[config.mk]
export PLATFORM = asap7
export DESIGN_NAME = bcd_seq_converter
export DESIGN_NICKNAME = d
export VERILOG_FILES = /design/src/rtl/bcd_seq_converter.sv
export SDC_FILE = /design/constraint.sdc
export NUM_CORES = 1
export LEC_CHECK = 0
export ABC_AREA = 1
export BUFFER_PORTS_ARGS = -buffer_cell BUFx2_ASAP7_75t_R
export CAP_MARGIN = 10
export CORE_ASPECT_RATIO = 1.1
export CORE_MARGIN = 1
export CORE_UTILIZATION = 60
export CORNER = TC
export DETAILED_ROUTE_END_ITERATION = 7
export GPL_TIMING_DRIVEN = 0
export PLACE_DENSITY = 0.91
export SETUP_SLACK_MARGIN = 30.0
export SYNTH_ARGS = -nofsm -noshare
export SYNTH_HDL_FRONTEND = slang
export SYNTH_SLANG_ARGS = --single-unit
[constraint.sdc]
# times in ps, capacitances in fF
create_clock -name clk -period 630 [get_ports clk]
set_clock_uncertainty 5 [all_clocks]
set_input_delay 63 -clock clk [delete_from_list [all_inputs] [get_ports clk]]
set_output_delay 63 -clock clk [all_outputs]
set_load 1 [all_outputs]
[src/rtl/bcd_seq_converter.sv]
// Sequential binary-to-BCD converter (shift-add-3), one iteration per clock.
// Optional range flag on out_range_err when BCD_RANGE_CHECK_EN is defined.
module bcd_seq_converter #(
   parameter int WIDTH   = 8,
   parameter int DIGITS  = 3,
   parameter int MAX_VAL = 255
) (
   input  logic                  clk,
   input  logic                  reset,
   input  logic                  in_valid,
   output logic                  in_ready,
   input  logic [WIDTH-1:0]      in_data,
   output logic                  out_valid,
   input  logic                  out_ready,
   output logic [4*DIGITS-1:0]   out_bcd,
   output logic                  busy,
   output logic                  out_range_err
);

   localparam int BW = 4 * DIGITS;
   localparam int SW = BW + WIDTH;
   localparam int CW = $clog2(WIDTH + 1);

   typedef enum logic [1:0] {
      IDLE,
      SHIFT,
      DONE
   } state_t;

   state_t        r_state;
   state_t        w_next;
   logic [SW-1:0] r_shift;
   logic [SW-1:0] w_corr;
   logic [SW-1:0] w_shifted;
   logic [CW-1:0] r_cnt;
   logic [BW-1:0] r_bcd;
   logic          w_accept;
   logic          w_last;

   assign w_accept  = (r_state == IDLE) && in_valid;
   assign w_last    = (r_cnt == CW'(1));
   assign in_ready  = (r_state == IDLE);
   assign busy      = (r_state == SHIFT);
   assign out_valid = (r_state == DONE);
   assign out_bcd   = r_bcd;

   always_ff @(posedge clk or posedge reset) begin
      if (reset) begin
         r_state <= IDLE;
      end else begin
         r_state <= w_next;
      end
   end

   always_comb begin
      w_next = r_state;
      unique case (r_state)
         IDLE:    if (in_valid)  w_next = SHIFT;
         SHIFT:   if (w_last)    w_next = DONE;
         DONE:    if (out_ready) w_next = IDLE;
         default: w_next = IDLE;
      endcase
   end

   // Correct every BCD nibble before the shift so both land on one edge.
   always_comb begin
      w_corr = r_shift;
      for (int d = 0; d < DIGITS; d++) begin
         if (r_shift[WIDTH+4*d +: 4] >= 4'd5) begin
            w_corr[WIDTH+4*d +: 4] = r_shift[WIDTH+4*d +: 4] + 4'd3;
         end
      end
   end

   assign w_shifted = {w_corr[SW-2:0], 1'b0};

   always_ff @(posedge clk or posedge reset) begin
      if (reset) begin
         r_shift <= '0;
         r_cnt   <= '0;
         r_bcd   <= '0;
      end else if (w_accept) begin
         r_shift <= {{BW{1'b0}}, in_data};
         r_cnt   <= CW'(WIDTH);
      end else if (r_state == SHIFT) begin
         r_shift <= w_shifted;
         r_cnt   <= r_cnt - 1'b1;
         if (w_last) begin
            r_bcd <= w_shifted[SW-1 -: BW];
         end
      end
   end

`ifdef BCD_RANGE_CHECK_EN
   logic r_range_err;
   logic w_over;

   assign w_over = ({{(32-WIDTH){1'b0}}, in_data} > $unsigned(MAX_VAL));

   always_ff @(posedge clk or posedge reset) begin
      if (reset) begin
         r_range_err <= 1'b0;
      end else if (w_accept) begin
         r_range_err <= w_over;
      end else if ((r_state == DONE) && out_ready) begin
         r_range_err <= 1'b0;
      end
   end

   assign out_range_err = r_range_err && (r_state == DONE);
`else
   assign out_range_err = 1'b0;
`endif

endmodule

Word-level counts from Yosys, hierarchy flattened
Index checks and enable logic that the tools add are counted.
{"block": "totals", "inputBits": 12, "ff_bits": 38, "wordCells": 34}
{"block": "classes", "n_mux": 11, "n_reduce_logical": 5, "n_bitwise": 1, "n_lt_le_gt_ge": 3, "eq_ne": 6, "addsub": 4}
{"operator": "20-bit two-way mux", "count": 2}
{"operator": "4-bit two-way mux", "count": 4}
{"operator": "4-bit by 3-bit greater-or-equal comparator with 1-bit output (second input constant)", "count": 3}
{"operator": "4-bit by 2-bit adder with 4-bit output (second input constant)", "count": 2}
{"operator": "2-bit two-way mux", "count": 3}
{"operator": "2-bit case mux with 3 select lines", "count": 1}
{"operator": "3-bit AND reduction", "count": 2}
{"operator": "4-bit by 1-bit == test with 1-bit output (second input constant)", "count": 1}
{"operator": "2-bit by 1-bit != test with 1-bit output (second input constant)", "count": 2}
{"operator": "4-bit by 1-bit subtractor with 4-bit output (second input constant)", "count": 1}
{"operator": "3-bit by 2-bit adder with 3-bit output (second input constant)", "count": 1}
{"operator": "3-bit two-way mux", "count": 1}
{"operator": "2-bit by 1-bit == test with 1-bit output (second input constant)", "count": 1}
{"operator": "2-bit == test (second input constant)", "count": 1}
{"operator": "2-bit zero test", "count": 1}
{"operator": "2-bit != test (second input constant)", "count": 1}
{"operator": "2-bit nonzero test", "count": 1}
{"operator": "1-bit logical AND", "count": 1}
{"operator": "1-bit NOT", "count": 1}

Longest topological paths before layout
Gate-level depths: netlist (run 1).
{"block": "logic_depth", "depth_word": 4, "depth_mapped": 7, "mapped_depth_nobuf": 6}

Least setup slack after synthesis (run 1)
Ideal clock, no wire load.
{"block": "synth_path", "kind": "register -> output", "start": "register r_state[1]", "end": "output port busy", "arrival_ps": 168.7, "path_slack_ps": 393.3, "required_ps": 562.0, "path_stages_with_launch": 5, "path_cell_list": "DFFASRHQNx1 NAND2x2 BUFx12f INVx11 BUFx12f"}
{"block": "synth_via", "elab_chain_cells": 1}
{"element": "start, declared", "line": "30", "text": "state_t r_state;"}
{"element": "start signal, assigned", "line": "51", "text": "r_state <= w_next;"}
{"element": "2-bit by 1-bit == test with 1-bit output", "line": "43", "text": "assign busy = (r_state == SHIFT);"}
{"element": "end, declared", "line": "16", "text": "output logic busy,"}
Every way passes these cells.

Worst setup path in the final report (run 1)
Ends and elaborated chain as after synthesis.

==> metrics.cfg, run 1 <==
[drt]
drt-total-wl_um = 500
postRouteAntennaNets = 0
vias_per_cell = 5.79
via_count = 1940
drt_iter0_drc = 12
dr.pass1.iters = 3
wire_per_inst_um = 1.49
drc_errors = 0

[clock_network]
clockBufferDepth = 2
hold_buffers = 0
path_clk_slew_ps = 37
cts_htree_levels = 2
cts_buffers = 5
clkLatencyLatePin_ps = 55
clock-sinks = 38
cts_setup_buffers = 0
cts_root_buf = BUFx2
post_cts_resized = 0
cts_tree = done

[sta]
rsz0062_at_grt = no
max_freq_mhz = 3010
min_period_ps = 333
finalSetupViolCount = 0
post-route-period-util_pct = 52.8
finalHoldViolCount = 0
tightestPinTransition_ps = 63.1
max_slew_margin_pct = 80.3
report.final.slew_viol_count = 0
fin_tns_setup_ps = 0
worst_hold_slack_ps = 5.30

[power]
totalPowerFinal_mw = 0.423
p_leak_nw = 23.7
peakVddDrop_mv = 2.46
p_per_area_mw_per_mm2 = 11400

[logic_synthesis]
yosys_warnings = 1
async_reset_ff_share_pct = 100
yosys-top-cells-area = DFFASRHQNx1 47%, OAI21x1 8.3%, NAND2x1 7.6%, AOI21x1 6.4%, INVx1 5.4%
ys_types = 28
syn_inst = 209
synth_top_area_share_pct = 46.5
ys.flop_type = DFFASRHQNx1
ys_seq_area_share_pct = 46.5
synth_top_area_cell = DFFASRHQNx1
ys_ff_latch = 38
synth_common_cells = 38 x DFFASRHQNx1, 38 x INVx1, 27 x NAND2x1
syn_area_per_cell_um2 = 0.148
netlist_area_um2 = 31.0

[worst_setup_path]
crit_type = reg -> out
reg2reg_depth = 5
critPathMaxFanout = 10
end_kind = output port
r2r-end = out_bcd[6]
required_ps = 562
startpoint_type = flip-flop
worstPathArrival_ps = 265
r2r_setup_slack_ps = 399
r2r_start = r_state[1]

[floorplanning]
die_area_um2 = 84.3
ios = 28
fp-row-count = 27
start_util_pct = 62.4
fp.dieW_um = 8.85
core_area_um2 = 49.6
die_y_um = 9.53

[cells_and_area]
nets = 293
diodes = 0
area_delta_synth_final_pct = 20.3
drive_above_1_share_pct = 22.4

[grt]
grt_pass1_wl_um = 834
grt_use_m4_pct = 3.25
busiest_layer = M3
grt_overflow = 0
grtUsagem3_pct = 18.0
track_usage_pct = 7.99
grt_max_degree = 39
grt_pass1_vias = 1893
m2_usage_pct = 14.7

[run_status]
outcome = complete, no violations

[place]
io_buffers = 26
hpwlAfterDp_um = 371
gp_congestion = 0.515

[job]
maxCapViolCount = 0

[worst_hold_path]
hold_path_class = in -> async

-- worst max-delay path, cell delays in order (launching register included) --
cell	delay, ps
DFFASRHQNx1	88
NAND2x2	35
BUFx12f	29
INVx11	11
BUFx12f	21
BUFx2	21
-- power breakdown --
part	total [mW]	switching [mW]	leakage, nW	internal, mW
Sequential	0.144	0.0284	6.37	0.115
Clock	0.0444	0.0231	0.955	0.0213
Combinational	0.235	0.133	16.4	0.102
-- per-stage QoR --
stage | cells | instance area [um^2] | util, % | worst slack, ps
2_1_floorplan | 246 | 32.6 | - | 393
3_3_place_gp | 326 | 36.0 | 72.7 | 362
3_5_place_dp | 326 | 36.0 | 72.7 | 362
4_1_cts | 333 | 36.8 | 74.2 | 298
5_1_grt | 335 | 37.2 | 75.0 | 288
6_report | 335 | 37.2 | 75.0 | 297
-- cell usage in the layout, fill, tap and decap left out, drive strengths merged, types with 4 or more instances in the layout --
cell type / instances
BUF: 43
INV: 41
DFFASRHQN: 38
TIEHI: 38
NAND2: 28
OAI21: 22
AOI21: 17
NOR2: 13
AO21: 10
XOR2: 8
AOI22: 7
NOR3: 4
-- metal layers --
| metal | part of all wire, % | up-vias | routed length, um |
|---|---|---|---|
| M3 | 55 | 99 | 277 |
| M1 | - | 753 | - |
| M4 | 9.4 | 22 | 47 |
| M5 | 3.6 | 0 | 18 |
| M6 | 0 | 0 | 0 |
| M7 | 0 | - | 0 |
| M2 | 31 | 1066 | 157 |
-- logic make-up (layout without fill, tap and decap cells) --
group,Yosys count,after routing,synth area share (%)
XOR/XNOR,8,8,4.15
buffers and inverters,49,84,10.3
flip-flops,38,38,46.5
AND/OR/NAND/NOR,53,53,16.5
AO/OA/AOI/OAI,59,59,22.2
other,2,39,0.283
-- how the worst max path moves through the flow --
stage,cells after the start,to,start
4_1_cts,5,busy,r_state[1]
2_1_floorplan,4,busy,r_state[1]
3_3_place_gp,5,busy,r_state[1]
3_5_place_dp,5,busy,r_state[1]
6_report,5,busy,r_state[1]
5_1_grt,5,busy,r_state[1]
-- flip-flops by register name (all words and copies together) (netlist names) --
signal   cells
r_shift     20
out_bcd     12
r_cnt        4
r_state      2
-- final cells by class --
cell class              count  area, um^2
flip-flops and latches     38        14.4
inverters                  41        2.00
clock buffers               7       0.773
tie cells                  39        1.71
plain buffers               8        1.20
multi-input cells         120        13.3
repair buffers             28        2.30
fillers                   243        12.4
well taps                  54        1.57
(Power assumes the default switching activity.)
==> run 2: changes to the inputs <==
CORE_UTILIZATION = 53   (was 60)
PLACE_DENSITY = 0.86   (was 0.91)
clock period = 300 ps   (was 630 ps; I/O delays follow)
==> run 2 against run 1 <==
- first-iteration DRC count is 42% higher
- combinational power is 130% higher
- wire length is 6.0% higher
- sequential power is 110% higher
- count of clock-buffer cells in the layout stayed put
- worst hold slack worse by 1.5 ps
- sequential share of layout area is 2.5 points lower
- highest routed layer unchanged
- non-clock buffer count is 30 higher
- global-route usage is 0.67 points lower
- via count is 6.8% higher
- critical path depth is 1 higher
- die area is 10% higher
==> metrics.cfg, run 2 (same netlist as run 1, synthesis figures left out) <==
[run_status]
outcome = complete, no violations

[drt]
vias_per_cell = 5.60
drc_errors = 0
dr.pass1.iters = 4
drt-total-wl_um = 530
wl_m4_um = 39
wl_m2_um = 180
postRouteAntennaNets = 0
m3_length_um = 298
via_count = 2072
wire_per_inst_um = 1.43
drt_iter0_drc = 17

[place]
gp_congestion = 0.547
io_buffers = 26
dp.cells = 332
place_ws_ps = 64.3
hpwlAfterDp_um = 380

[sta]
max_slew_margin_pct = 63.7
fin_tns_setup_ps = 0
rsz0062_at_grt = no
max_freq_mhz = 3820
finalHoldViolCount = 0
tightestPinTransition_ps = 116
min_period_ps = 262
post-route-period-util_pct = 87.4
fin_ws_ps = 37.9
report.final.slew_viol_count = 0
finalSetupViolCount = 0
worst_hold_slack_ps = 3.83

[grt]
grt_overflow = 0
grt_pass1_vias = 1991
grt_pass1_wl_um = 871
track_usage_pct = 7.32
grt_max_degree = 16

[clock_network]
cts_buffers = 5
clockBufferDepth = 2
cts_htree_levels = 2
cts_tree = done
cts_root_buf = BUFx2
clkLatencyLatePin_ps = 54
clock-sinks = 38
path_clk_slew_ps = 36

[power]
p_leak_nw = 26.5
p_per_area_mw_per_mm2 = 23600
peakVddDrop_mv = 4.55

[floorplanning]
ios = 28
fp.dieW_um = 9.29
core_area_um2 = 56.7
fp-row-count = 29
die_area_um2 = 93.0
die_y_um = 10.0
start_util_pct = 54.6

[worst_setup_path]
required_ps = 265
r2r_setup_slack_ps = 52
critPathMaxFanout = 8
end_kind = output port
reg2reg_depth = 7
r2r-end = r_shift[12]
startpoint_type = flip-flop
crit_type = reg -> out
worstPathArrival_ps = 227
r2r_start = r_state[0]

[cells_and_area]
nets = 323
layout_commonest_cell = BUFx2
final_cell_mix = 50 x BUFx2, 38 x INVx1, 38 x DFFASRHQNx1, 38 x TIEHIx1, 27 x NAND2x1
largest_reg_flops = 20
area_delta_synth_final_pct = 28.5
largest-register = r_shift
drive_above_1_share_pct = 30.1
final_cells = 370
diodes = 0

[worst_hold_path]
min_path_cells = 4
hp-start = out_ready
hold_path_class = in -> reg
whs_endpoint = r_state[1]

[job]
maxCapViolCount = 0

[run 2: cell type report]
type                    instances  area [um^2]
plain buffers                   8         1.20
clock buffers                   7        0.773
clock inverters                 1       0.0729
fillers                       275         16.9
inverters                      41         2.00
multi-input cells             120         13.3
flip-flops and latches         38         14.4
well taps                      58         1.69
tie cells                      39         1.71
repair buffers                 58         4.68
[run 2: power by group]
group | switching, mW | internal (mW)
combinational | 0.289 | 0.250
clock | 0.0516 | 0.0462
sequential | 0.0583 | 0.242
total | 0.399 | 0.539
[run 2: how the worst max path moves through the flow]
stage	startpoint	endpoint	slack, ps	depth (start not counted)
finish	r_state[0]	busy	38	6
global route	r_state[0]	busy	31	6
CTS	r_state[0]	busy	30	6
detailed placement	r_state[1]	busy	64	5
global placement	r_state[1]	busy	65	5
floorplan	r_state[1]	out_bcd[10]	85	5
[run 2: stage by stage]
| stage | total power [mW] | cell area (um^2) | util [%] |
|---|---|---|---|
| 6_report | 0.938 | 39.8 | 70.2 |
| 5_1_grt | 0.973 | 39.8 | 70.2 |
| 4_1_cts | 0.912 | 39.0 | 68.9 |
| 3_5_place_dp | 0.799 | 36.5 | 64.4 |
| 3_3_place_gp | 0.789 | 36.2 | 63.8 |
| 2_1_floorplan | 0.721 | 32.6 | - |
[run 2: critical path, cell delays in order, from the launching register on]
cell and delay [ps]:
DFFASRHQNx1 76, INVx4 13, NAND2x2 17, BUFx12f 22
INVx11 7, BUFx12f 17, BUFx6f 17
[run 2: repair_timing]
item,4_1_cts,5_1_grt
pin swaps,1,0
hold buffers,17,1
gates cloned,0,0
hold endpoints to repair,20,1
setup buffers,5,7
gates resized for setup,0,3
setup endpoints to repair,1,1
[run 2: routing by layer]
layer  vias up  track usage (%)  share of wire (%)
M3          96             16.5                 56
M7           -                0                  0
M6           0                0                  0
M5           0             1.58                2.1
M2        1140             14.6                 34
M1         814                -                  -
M4          22             2.57                7.4
